--- src/rtl/dpm_pkg.sv ---
// dpm_pkg: shared types for the dual-port memory initiator.
//   dpm_op_e          command operation encoding (CLEAR/READ/WRITE/RDWR)
//   dpm_init_state_e  initiator FSM states
//   OP_*_ENC          raw 2-bit operation codes as seen on cmd_op
//   op_we / op_re     memory strobes implied by an operation
package dpm_pkg;

  localparam logic [1:0] OP_CLEAR_ENC = 2'b00;
  localparam logic [1:0] OP_READ_ENC  = 2'b01;
  localparam logic [1:0] OP_WRITE_ENC = 2'b10;
  localparam logic [1:0] OP_RDWR_ENC  = 2'b11;

  typedef enum logic [1:0] {
    OP_CLEAR = OP_CLEAR_ENC,
    OP_READ  = OP_READ_ENC,
    OP_WRITE = OP_WRITE_ENC,
    OP_RDWR  = OP_RDWR_ENC
  } dpm_op_e;

  typedef enum logic [1:0] {
    ST_IDLE,
    ST_ISSUE,
    ST_WAIT,
    ST_RESP
  } dpm_init_state_e;

  // The encoding is chosen so bit 1 is the write strobe and bit 0 the read
  // strobe; CLEAR is the only code with both strobes low.
  function automatic logic op_we(input dpm_op_e op);
    return op[1];
  endfunction

  function automatic logic op_re(input dpm_op_e op);
    return op[0];
  endfunction

endpackage

--- src/rtl/dpm_watchdog.sv ---
// dpm_watchdog: wait-cycle counter for one memory beat.
//   clk, rst  clock and synchronous active-low reset
//   start     clears the count (asserted the cycle before WAIT is entered)
//   tick      one more cycle spent waiting without mem_ready
//   expired   high on the tick that brings the count to LIMIT
module dpm_watchdog #(
  parameter int LIMIT = 15
) (
  input  logic clk,
  input  logic rst,
  input  logic start,
  input  logic tick,
  output logic expired
);

  // The count only has to represent 0..LIMIT-1; the LIMIT-th tick is the
  // one that raises expired, so it is never stored.
  localparam int CW = (LIMIT < 2) ? 1 : $clog2(LIMIT);

  logic [CW-1:0] count;

  assign expired = tick && (count == CW'(LIMIT - 1));

  always_ff @(posedge clk) begin
    if (!rst) begin
      count <= '0;
    end else if (start) begin
      count <= '0;
    end else if (tick && !expired) begin
      count <= count + 1'b1;
    end
  end

endmodule

--- src/rtl/dp_mem_initiator.sv ---
// dp_mem_initiator: turns commands into single-beat or burst accesses on the
// dual-port memory request port and returns one response per beat.
//
// Ports
//   clk, rst                 clock, synchronous active-low reset
//   cmd_valid/cmd_ready      command channel; cmd_ready is high only in IDLE
//   cmd_op                   00 CLEAR, 01 READ, 10 WRITE, 11 RDWR
//   cmd_addr/cmd_raddr       start write address (and READ address) / RDWR read address
//   cmd_len                  beats minus one (ignored for CLEAR)
//   cmd_wdata                write data of beat 0; beat k writes cmd_wdata+k
//   rsp_valid/rsp_ready      response channel, one response per beat
//   rsp_data/rsp_last/rsp_err  read data (0 unless the beat read), final beat, timeout
//   mem_*                    memory request strobes, addresses, data and acknowledge
//   busy                     high whenever the FSM is not in IDLE
//
// Handshakes: a transfer happens on a rising edge where valid and ready are
// both high; valid never waits for ready and a held response stays stable
// until it is taken.
//
// Build option: define DPM_INIT_TIMEOUT_EN to bound the wait for mem_ready
// by TIMEOUT_CYCLES; a timed-out beat ends the command with rsp_err=1.
//
// The FSM state is kept in the signal `state` for bound checkers.
module dp_mem_initiator
  import dpm_pkg::*;
#(
  parameter int DATA_SIZE      = 32,
  parameter int ADDR_WIDTH     = 4,
  parameter int LEN_WIDTH      = 4,
  parameter int TIMEOUT_CYCLES = 15
) (
  input  logic                  clk,
  input  logic                  rst,
  input  logic                  cmd_valid,
  output logic                  cmd_ready,
  input  logic [1:0]            cmd_op,
  input  logic [ADDR_WIDTH-1:0] cmd_addr,
  input  logic [ADDR_WIDTH-1:0] cmd_raddr,
  input  logic [LEN_WIDTH-1:0]  cmd_len,
  input  logic [DATA_SIZE-1:0]  cmd_wdata,
  output logic                  rsp_valid,
  input  logic                  rsp_ready,
  output logic [DATA_SIZE-1:0]  rsp_data,
  output logic                  rsp_last,
  output logic                  rsp_err,
  output logic                  mem_valid,
  output logic                  mem_we,
  output logic                  mem_re,
  output logic [ADDR_WIDTH-1:0] mem_w_addr,
  output logic [ADDR_WIDTH-1:0] mem_r_addr,
  output logic [DATA_SIZE-1:0]  mem_w_data,
  input  logic [DATA_SIZE-1:0]  mem_r_data,
  input  logic                  mem_ready,
  output logic                  busy
);

  dpm_init_state_e       state;
  dpm_op_e               op_q;
  dpm_op_e               cmd_op_e;
  logic [ADDR_WIDTH-1:0] waddr_q;
  logic [ADDR_WIDTH-1:0] raddr_q;   // effective read base (cmd_raddr only for RDWR)
  logic [DATA_SIZE-1:0]  wdata_q;
  logic [LEN_WIDTH-1:0]  len_q;
  logic [LEN_WIDTH-1:0]  k;
  logic [LEN_WIDTH-1:0]  k_next;

  assign cmd_op_e = dpm_op_e'(cmd_op);
  assign k_next   = k + 1'b1;

`ifdef DPM_INIT_TIMEOUT_EN
  logic wd_expired;

  dpm_watchdog #(
    .LIMIT (TIMEOUT_CYCLES)
  ) u_watchdog (
    .clk     (clk),
    .rst     (rst),
    .start   (state == ST_ISSUE),
    .tick    ((state == ST_WAIT) && !mem_ready),
    .expired (wd_expired)
  );
`else
  assign rsp_err = 1'b0;
`endif

  // The memory request is registered on the edge that enters ISSUE, so the
  // strobes are visible for exactly the one ISSUE cycle and drop on the edge
  // into WAIT. Addresses and data are left holding their last values.
  always_ff @(posedge clk) begin
    if (!rst) begin
      state      <= ST_IDLE;
      op_q       <= OP_CLEAR;
      waddr_q    <= '0;
      raddr_q    <= '0;
      wdata_q    <= '0;
      len_q      <= '0;
      k          <= '0;
      cmd_ready  <= 1'b1;
      busy       <= 1'b0;
      rsp_valid  <= 1'b0;
      rsp_data   <= '0;
      rsp_last   <= 1'b0;
      mem_valid  <= 1'b0;
      mem_we     <= 1'b0;
      mem_re     <= 1'b0;
      mem_w_addr <= '0;
      mem_r_addr <= '0;
      mem_w_data <= '0;
`ifdef DPM_INIT_TIMEOUT_EN
      rsp_err    <= 1'b0;
`endif
    end else begin
      case (state)
        ST_IDLE: begin
          if (cmd_valid) begin
            op_q       <= cmd_op_e;
            waddr_q    <= cmd_addr;
            raddr_q    <= (cmd_op_e == OP_RDWR) ? cmd_raddr : cmd_addr;
            wdata_q    <= cmd_wdata;
            len_q      <= (cmd_op_e == OP_CLEAR) ? '0 : cmd_len;
            k          <= '0;
            mem_valid  <= 1'b1;
            mem_we     <= op_we(cmd_op_e);
            mem_re     <= op_re(cmd_op_e);
            mem_w_addr <= cmd_addr;
            mem_r_addr <= (cmd_op_e == OP_RDWR) ? cmd_raddr : cmd_addr;
            mem_w_data <= cmd_wdata;
            cmd_ready  <= 1'b0;
            busy       <= 1'b1;
            state      <= ST_ISSUE;
          end
        end

        ST_ISSUE: begin
          mem_valid <= 1'b0;
          mem_we    <= 1'b0;
          mem_re    <= 1'b0;
          state     <= ST_WAIT;
        end

        ST_WAIT: begin
          if (mem_ready) begin
            rsp_valid <= 1'b1;
            rsp_data  <= op_re(op_q) ? mem_r_data : '0;
            rsp_last  <= (k == len_q);
`ifdef DPM_INIT_TIMEOUT_EN
            rsp_err   <= 1'b0;
`endif
            state     <= ST_RESP;
          end
`ifdef DPM_INIT_TIMEOUT_EN
          else if (wd_expired) begin
            // Marking the beat last makes the handshake return to IDLE,
            // which drops the rest of the burst.
            rsp_valid <= 1'b1;
            rsp_data  <= '0;
            rsp_last  <= 1'b1;
            rsp_err   <= 1'b1;
            state     <= ST_RESP;
          end
`endif
        end

        ST_RESP: begin
          if (rsp_ready) begin
            rsp_valid <= 1'b0;
            if (rsp_last) begin
              cmd_ready <= 1'b1;
              busy      <= 1'b0;
              state     <= ST_IDLE;
            end else begin
              k          <= k_next;
              mem_valid  <= 1'b1;
              mem_we     <= op_we(op_q);
              mem_re     <= op_re(op_q);
              mem_w_addr <= waddr_q + ADDR_WIDTH'(k_next);
              mem_r_addr <= raddr_q + ADDR_WIDTH'(k_next);
              mem_w_data <= wdata_q + DATA_SIZE'(k_next);
              state      <= ST_ISSUE;
            end
          end
        end

        default: state <= ST_IDLE;
      endcase
    end
  end

endmodule

--- config.mk ---
export PLATFORM = ihp-sg13g2
export DESIGN_NAME = dp_mem_initiator
export DESIGN_NICKNAME = d
export VERILOG_FILES = /design/src/rtl/dpm_pkg.sv /design/src/rtl/dpm_watchdog.sv /design/src/rtl/dp_mem_initiator.sv
export SDC_FILE = /design/constraint.sdc
export NUM_CORES = 1
export LEC_CHECK = 0
export BUFFER_PORTS_ARGS = -buffer_cell sg13g2_buf_2
export CORE_MARGIN = 20
export CORE_UTILIZATION = 35
export DETAILED_ROUTE_END_ITERATION = 12
export PLACE_DENSITY = 0.58
export REMOVE_ABC_BUFFERS = 1
export SLEW_MARGIN = 20
export SYNTH_ARGS = -nofsm -noshare
export SYNTH_HDL_FRONTEND = slang
export SYNTH_SLANG_ARGS = --single-unit
--- constraint.sdc ---
create_clock -name clk -period 1.4 [get_ports clk]
set_input_delay 0.14 -clock clk [delete_from_list [all_inputs] [get_ports clk]]
set_output_delay 0.14 -clock clk [all_outputs]
set_load 0.1 [all_outputs]
==> flow_metrics.tcl, run 1 <==
set metrics [dict create \
    outcome "complete, but fails checks" \
    violations "fanout limit" \
    antenna_found_initial 0 \
    clock_skew_ps 7.52 \
    tightest_slew_ps 285 \
    maxCapViolations 0 \
    startpoint "k[0]$_SDFFE_PN0P_" \
    cts.sinks 131 \
    critPathMaxFanout 4 \
    place_ws_ps -77.5 \
    core_mm2 0.0367 \
    crit_path_end "mem_w_data[26]$_SDFFE_PN0P_" \
    routedWlPerCell_um 25.0 \
    fin_crit_ps 1390 \
    place_congestion 0.586 \
    syn_inst 861 \
    layout.nets 1432 \
    final_area_mm2 0.0191 \
    antenna_left 0 \
    p_per_area_mw_per_mm2 612 \
    yosysMostFrequentCell "nand2_1" \
    n_tap_cell 0 \
    rr_startpoint "k[0]$_SDFFE_PN0P_" \
    fmax_ghz 0.719 \
    synth.area.top_cells "dfrbpq_1 (49%), a21oi_1 (8.0%), nand2_1 (7.7%), nand3_1 (4.7%), buf_1 (3.8%)" \
    rsz0062_at_grt "true" \
    wl_um 33700 \
    fin_setup_tns_ps 0 \
    fin_crit_sh_pct 99.3 \
    slew_headroom_pct 88.6 \
    crit_type "reg2reg" \
    start_util_pct 36.0 \
    grt_pass1_wl_um 51500 \
    reg2reg_to "mem_w_data[26]$_SDFFE_PN0P_" \
    dpl.hpwl_um 25700 \
    place_area_mm2 0.0161 \
    synth_common_cells "nand2_1 (141), dfrbpq_1 (131), a21oi_1 (117)" \
    dr.pass1.iters 6 \
    seq_area_frac_synth_pct 48.6 \
    top_regs "mem_w_data: 32 flops, rsp_data: 32 flops, wdata_q: 32 flops" \
    start_kind "flip-flop" \
    drive_gt1_share_pct 21.0 \
    io_buffers 161 \
    drc 0 \
    htreeDepth 5 \
    cts.clk_slew.worst_paths_ps 20 \
    via_per_inst 5.48 \
    clock_latency_ps 370 \
    synth_cell_types 34 \
    final_hold_viol_count 0 \
    fp.dieW_um 234 \
    ys.flop_type "dfrbpq_1" \
    synth_warnings 1 \
    p_leak_nw 1220 \
    final_max_slew_viol_count 0 \
    overflow 0 \
    reg2regPathDepth 10 \
    cp.required_ps 1630 \
    fin_ws_ps 9.87 \
    synth_top_area_share_pct 48.6 \
    antenna_cells 0 \
    r2r_slack_ps 10 \
    numCtsBuffers 49 \
    setup_viol 0 \
    ios 163 \
    cp.arrival_ps 1620 \
    cts_tree "built" \
    syn_avg_cell_area_um2 15.3 \
    vias 7397 \
    drv_fanout 1 \
    track_usage_pct 8.10 \
    endpoint_kind "flip-flop" \
    rows 50 \
    fillers 2119 \
    design.die.area_mm2 0.0549 \
    utilization_pct 52.2 \
    floorplan.die.height_um 234 \
    peakVddDrop_uv 9640 \
    grt_pass1_vias 7690 \
    cts-root-buf "buf_8" \
    ys_ff_latch 131 \
    synth_top_area_cell "dfrbpq_1" \
    clock_path_buffers 3 \
    drtIter0Drc 283 \
    hp-class "in2reg" \
    grt_max_degree 17 \
    synthToLayoutAreaGrowth_pct 44.8 \
    syn_area_mm2 0.0132 \
]
==> final cells by class <==
cell class / instances / area (um^2) / area share [%]
flip-flops and latches: 131 / 6430 / 33.6
tie cells: 132 / 958 / 5.01
inverters: 9 / 49.0 / 0.256
clock buffers: 49 / 1500 / 7.87
clock inverters: 3 / 16.3 / 0.0854
multi-input cells: 629 / 6040 / 31.6
repair buffers: 397 / 4130 / 21.6
==> layout by cell type, fill, tap and decap left out <==
cell type        n
buf_2          186
nand2_1        141
tiehi          131
dfrbpq_1       126
buf_1          117
a21oi_1        109
dlygate4sd3_1   74
nand3_1         68
nor2_1          58
o21ai_1         45
buf_8           43
nand2b_1        26
xnor2_1         23
a22oi_1         20
and2_1          19
nor3_1          17
buf_16          16
a221oi_1        13
xor2_1          13
inv_1           12
and3_1          11
a21oi_2         11
nand4_1         10
buf_4           10
mux2_1           9
nor4_2           5
and4_1           5
or4_1            5
dfrbpq_2         5
nor3_2           4
a21o_1           4
nand3b_1         4
nor2_2           2
nor2b_1          2
or2_1            2
or3_1            2
a21o_2           1
tielo            1
==> worst max-delay path, stage by stage, from the launching register on <==
cell	delay, ps
dfrbpq_2	190
buf_2	90
nor4_2	130
buf_2	130
nor3_2	50
a22oi_1	120
buf_4	140
buf_1	80
a21oi_2	80
xnor2_1	100
a221oi_1	130
==> repair_timing <==
action,CTS,global route
hold endpoints to repair,76,0
gates resized for setup,4,37
setup endpoints to repair,23,33
hold buffers,74,0
pin swaps,1,26
setup buffers,1,19
==> how the worst min path moves through the flow <==
stage                                      from                          end  slack (ps)  depth (start not counted)
floorplan                                   rst       cmd_ready$_SDFFE_PN1P_         210                          1
global placement    mem_w_data[16]$_SDFFE_PN0P_  mem_w_data[16]$_SDFFE_PN0P_         280                          2
detailed placement  mem_w_data[18]$_SDFFE_PN0P_  mem_w_data[18]$_SDFFE_PN0P_         280                          2
CTS                                         rst   mem_w_data[9]$_SDFFE_PN0P_           6                          3
global route                                rst   mem_w_data[9]$_SDFFE_PN0P_          20                          3
finish                                      rst   mem_w_data[9]$_SDFFE_PN0P_          20                          3
==> layer usage <==
layer / vias to the layer above / part of all wire [%] / wire, um / global-route usage (%)
Metal4: 2 / 1.6 / 542 / 0
Metal2: 3372 / 52 / 17500 / 19.5
Metal5: - / 0.0030 / 1 / 0
Metal3: 116 / 46 / 15700 / 13.6
Metal1: 3907 / - / - / -
==> cells by family (layout without fill, tap and decap cells) <==
| logic type | Yosys count | after routing | synth area share, % |
|---|---|---|---|
| AOI/OAI and AO/OA | 203 | 203 | 15.0 |
| xor gates and xnor gates | 36 | 36 | 3.96 |
| buffers and inverters | 99 | 458 | 6.35 |
| DFF | 131 | 131 | 48.6 |
| muxes | 9 | 9 | 1.24 |
| other | 2 | 132 | 0.110 |
| and+or+nand+nor | 381 | 381 | 24.7 |
==> power breakdown <==
group	switching [W]	total (W)	internal, W
Combinational	0.000953	0.00148	0.000524
Sequential	0.000106	0.00546	0.00535
Clock	0.00139	0.00478	0.00339
==> metrics by stage <==
stage	power (W)	std cells	hold slack, ps
2_1_floorplan	0.00632	901	205
3_3_place_gp	0.00681	1204	280
3_5_place_dp	0.00682	1204	281
4_1_cts	0.0118	1331	6.09
5_1_grt	0.0121	1350	19.2
6_report	0.0117	1350	22.5
No activity file was read; power rests on OpenSTA's default activity.
==> run 2, diff against run 1 <==
--- a/config.mk
+++ b/config.mk
@@ -8,8 +8,10 @@
 export BUFFER_PORTS_ARGS = -buffer_cell sg13g2_buf_2
 export CORE_MARGIN = 20
 export CORE_UTILIZATION = 35
+export CTS_CLUSTER_SIZE = 8
 export DETAILED_ROUTE_END_ITERATION = 12
 export PLACE_DENSITY = 0.58
+export RECOVER_POWER = 50
 export REMOVE_ABC_BUFFERS = 1
 export SLEW_MARGIN = 20
 export SYNTH_ARGS = -nofsm -noshare
==> flow_metrics.tcl, run 2 (synthesis results as in run 1) <==
set metrics [dict create \
    cts.sinks 131 \
    antenna_found_initial 0 \
    cts.clk_slew.worst_paths_ps 20 \
    tightest_slew_ps 460 \
    rsz0062_at_grt "true" \
    clock_latency_ps 370 \
    layout.nets 1432 \
    grt_pass1_wl_um 51500 \
    most-common-layout-cells "buf_1 (197), nand2_1 (141), tiehi (131), dfrbpq_1 (126), a21oi_1 (109)" \
    regArea_mm2 0.00643 \
    fmax_ghz 0.722 \
    vias 7387 \
    cp.required_ps 1620 \
    final_max_slew_viol_count 0 \
    power_w 0.0117 \
    floorplan.die.height_um 234 \
    clock_path_buffers 3 \
    dr.pass1.iters 6 \
    fin_ws_ps 15.2 \
    design.die.area_mm2 0.0549 \
    n_tap_cell 0 \
    cts-root-buf "buf_8" \
    slew_headroom_pct 81.6 \
    antenna_left 0 \
    hp-class "in2reg" \
    numCtsBuffers 49 \
    violations "fanout limit" \
    fin_crit_sh_pct 98.9 \
    drc 0 \
    crit_type "reg2reg" \
    p_per_area_mw_per_mm2 616 \
    via_per_inst 5.47 \
    top_regs "mem_w_data: 32 flops, rsp_data: 32 flops, wdata_q: 32 flops" \
    fillers 2155 \
    htreeDepth 5 \
    cts_tree "built" \
    overflow 0 \
    wl_um 33700 \
    track_usage_pct 8.10 \
    rows 50 \
    drive_gt1_share_pct 15.0 \
    peakVddDrop_uv 10300 \
    grt_pass1_vias 7690 \
    endpoint_kind "flip-flop" \
    fin_crit_ps 1380 \
    multi_input_area_mm2 0.00604 \
    fp.dieW_um 234 \
    drv_fanout 1 \
    routedWlPerCell_um 25.0 \
    start_util_pct 36.0 \
    grt_max_degree 17 \
    p_leak_nw 1220 \
    drtIter0Drc 287 \
    final_hold_viol_count 0 \
    dpl.hpwl_um 25700 \
    maxCapViolations 0 \
    setup_viol 0 \
    outcome "complete, but fails checks" \
    start_kind "flip-flop" \
    antenna_cells 0 \
    place_ws_ps -77.5 \
    core_mm2 0.0367 \
    cp.arrival_ps 1610 \
    place_congestion 0.586 \
    synthToLayoutAreaGrowth_pct 43.6 \
    final_common_cell "buf_1" \
    clock_skew_ps 8.23 \
    ios 163 \
    io_buffers 161 \
    critPathMaxFanout 4 \
]
==> run 2: cell types whose count changed in the layout (fill, tap and decap cells not counted) <==
| cell | previous run | this run |
|---|---|---|
| buf_1 | 117 | 197 |
| buf_2 | 186 | 106 |
| nor2_1 | 58 | 59 |
| nor2_2 | 2 | 1 |
==> run 2: path summary, 6_finish.rpt <==
path,cells past startpoint,endpoint,slack [ps],startpoint
worst min register to register,2,mem_w_data[18]$_SDFFE_PN0P_,290,mem_w_data[18]$_SDFFE_PN0P_
worst max register to register,10,mem_w_data[26]$_SDFFE_PN0P_,20,k[0]$_SDFFE_PN0P_
worst min-delay path,3,mem_w_data[9]$_SDFFE_PN0P_,20,rst
worst max-delay path,10,mem_w_data[26]$_SDFFE_PN0P_,20,k[0]$_SDFFE_PN0P_
==> run 2: final cells by class <==
class                      count  share of cell area, %
clock inverter                 3                 0.0861
multi-input combinational    629                   31.8
tie                          132                   5.05
inverter                       9                  0.258
timing repair buffer         397                   21.0
sequential                   131                   33.9
clock buffer                  49                   7.93
==> run 2: worst max-delay path: stages (launching register included) <==
cell	delay [ps]
dfrbpq_2	190
buf_2	90
nor4_2	130
buf_2	130
nor3_2	50
a22oi_1	120
buf_4	140
buf_1	80
a21oi_2	80
xnor2_1	100
a221oi_1	130
==> run 2: layer usage <==
| layer | global-route usage (%) | wire [um] |
|---|---|---|
| Metal2 | 19.5 | 17600 |
| Metal3 | 13.6 | 15600 |
| Metal5 | 0 | 2 |
| Metal4 | 0 | 538 |
==> run 2: stage by stage <==
stage | hold WS, ps | utilization, % | cell area (um^2) | cells | TNS [ps]
after floorplan | 205 | - | 13400 | 901 | -44820
after global placement | 280 | 43.8 | 16100 | 1204 | -130
after detailed placement | 281 | 43.8 | 16100 | 1204 | -705
after CTS | 6.09 | 51.3 | 18800 | 1331 | 0
after global routing | 19.1 | 51.8 | 19000 | 1350 | -1060
final | 21.4 | 51.8 | 19000 | 1350 | 0
==> run 2: where the power goes <==
| part | switching (W) | internal, W |
|---|---|---|
| combinational | 0.000951 | 0.000496 |
| clock | 0.00139 | 0.00339 |
| sequential | 0.000105 | 0.00535 |
==> run 2: timing repair <==
action,CTS,global route
hold buffers,74,0
hold endpoints to repair,76,0
pin swaps,1,26
resized for setup,4,37
endpoints found under the setup margin,23,33
setup buffers,1,19
gates cloned,0,0
==> run 3, diff against run 2 <==
--- a/config.mk
+++ b/config.mk
@@ -13,6 +13,7 @@
 export PLACE_DENSITY = 0.58
 export RECOVER_POWER = 50
 export REMOVE_ABC_BUFFERS = 1
+export SETUP_SLACK_MARGIN = 0.2
 export SLEW_MARGIN = 20
 export SYNTH_ARGS = -nofsm -noshare
 export SYNTH_HDL_FRONTEND = slang
==> flow_metrics.tcl, run 3 (synthesis results as in run 1) <==
set metrics [dict create \
    grt.metal3_usage_pct 13.7 \
    drv_fanout 1 \
    most-common-layout-cells "buf_1 (186), nand2_1 (140), tiehi (131), dfrbpq_1 (126), buf_2 (108)" \
    switchingPower_w 0.00245 \
    clock_skew_ps 7.75 \
    wl_metal3_um 15700 \
    cp.required_ps 1620 \
    antenna_cells 0 \
    final_cells 1349 \
    drt-metal2-wl_um 17700 \
    n_tap_cell 0 \
    cts_tree "built" \
    swShare_pct 21.0 \
    layout.nets 1431 \
    routedWlPerCell_um 25.2 \
    ios 163 \
    drive_gt1_share_pct 16.6 \
    rows 50 \
    clock_latency_ps 370 \
    outcome "complete, but fails checks" \
    track_usage_pct 8.20 \
    hold_depth 3 \
    top_usage_layer "Metal2" \
    grt_pass1_wl_um 52100 \
    p_leak_nw 1210 \
    core_mm2 0.0367 \
    dpl.hpwl_um 25700 \
    cts.sinks 131 \
    antenna_found_initial 0 \
    fmax_ghz 0.738 \
    crit_type "reg2reg" \
    cts-root-buf "buf_8" \
    cts.clk_slew.worst_paths_ps 20 \
    htreeDepth 5 \
    via_per_inst 5.43 \
    final_hold_viol_count 0 \
    antenna_left 0 \
    floorplan.die.height_um 234 \
    fp.dieW_um 234 \
    dr.pass1.iters 4 \
    vias 7327 \
    p_int_w 0.00924 \
    peakVddDrop_uv 9600 \
    hold_ws_ps 23.2 \
    setup_viol 0 \
    design.die.area_mm2 0.0549 \
    start_util_pct 36.0 \
    start_kind "flip-flop" \
    synthToLayoutAreaGrowth_pct 44.8 \
    p_seq_share_pct 46.7 \
    grt_pass1_vias 7774 \
    p_per_area_mw_per_mm2 611 \
    drtIter0Drc 280 \
    metal2_usage_pct 19.8 \
    top_regs "mem_w_data: 32 flops, rsp_data: 32 flops, wdata_q: 32 flops" \
    endpoint_kind "flip-flop" \
    maxCapViolations 0 \
    slew_headroom_pct 81.6 \
    violations "fanout limit" \
    use_metal4_pct 0.0320 \
    drc 0 \
    clock_path_buffers 3 \
    post-place-cells 1204 \
    rsz0062_at_grt "true" \
    tightest_slew_ps 462 \
    cp.arrival_ps 1580 \
    metal4WireLength_um 580 \
    critPathMaxFanout 6 \
    wl_um 34000 \
    final_common_cell "buf_1" \
    final_max_slew_viol_count 0 \
    final_area_mm2 0.0191 \
    fin_crit_ps 1360 \
    reg2regPathDepth 8 \
    io_buffers 161 \
    fin_crit_sh_pct 96.8 \
    numCtsBuffers 49 \
    fillers 2157 \
    p_clk_share_pct 40.9 \
    place_area_mm2 0.0161 \
    place_congestion 0.586 \
    grt_max_degree 17 \
    pwr-share-comb_pct 12.4 \
    hp-class "in2reg" \
    overflow 0 \
]
[run 3: changes by cell type in the layout (fill, tap and decap cells not counted), sizes merged]
cell	before	now
buf	372	371
[run 3: path summary, 6_finish.rpt]
| path | start | end | slack [ps] |
|---|---|---|---|
| max | wdata_q[7]$_SDFFE_PN0P_ | mem_w_data[26]$_SDFFE_PN0P_ | 40 |
| min | rst | mem_w_data[9]$_SDFFE_PN0P_ | 20 |
| max reg2reg | wdata_q[7]$_SDFFE_PN0P_ | mem_w_data[26]$_SDFFE_PN0P_ | 40 |
| min reg2reg | mem_w_data[18]$_SDFFE_PN0P_ | mem_w_data[18]$_SDFFE_PN0P_ | 290 |
[run 3: per-stage QoR]
step	total power (W)	utilization (%)	setup slack (ps)	TNS [ps]
after global placement	0.00681	43.8	-21.6	-130
after CTS	0.0118	52.1	46.0	0
after detailed placement	0.00682	43.8	-77.5	-705
after floorplan	0.00632	-	-968	-44820
after global routing	0.0121	52.2	-62.8	-525
final	0.0117	52.2	44.9	0
[run 3: routing by layer]
metal   part of all wire [%]  vias up
Metal4                   1.7        0
Metal2                    52     3335
Metal5                     0        -
Metal3                    46       89
Metal1                     -     3903
[run 3: timing repair]
item                                    CTS  global route
setup buffers                            13             6
hold buffers                             74             0
gates resized for setup                  44            39
pin swaps                                32            26
hold endpoints to repair                 76             0
endpoints found under the setup margin   52            93
[run 3: area by class of cell]
class	count	area, um^2	share of cell area, %
Sequential cell	131	6430	33.6
Clock buffer	49	1500	7.86
Tie cell	132	958	5.01
Clock inverter	3	16.3	0.0854
Timing Repair Buffer	396	4080	21.3
Multi-Input combinational cell	629	6090	31.8
Inverter	9	49.0	0.256
[run 3: power by group through the flow]
stage / combinational, W / clock, W / sequential [W]
floorplan: 0.000442 / 0 / 0.00588
CTS: 0.00147 / 0.00484 / 0.00546
finish: 0.00145 / 0.00478 / 0.00546
global placement: 0.00132 / 0 / 0.00549
detailed placement: 0.00133 / 0 / 0.00549
global route: 0.00158 / 0.00505 / 0.00547
[run 3: worst max-delay path, stage by stage, from the launching register on]
cell	delay (ps)
dfrbpq_1	180
nand4_1	110
buf_2	110
nor4_2	210
buf_8	140
nand4_1	130
a21oi_2	120
xnor2_1	80
a221oi_1	130
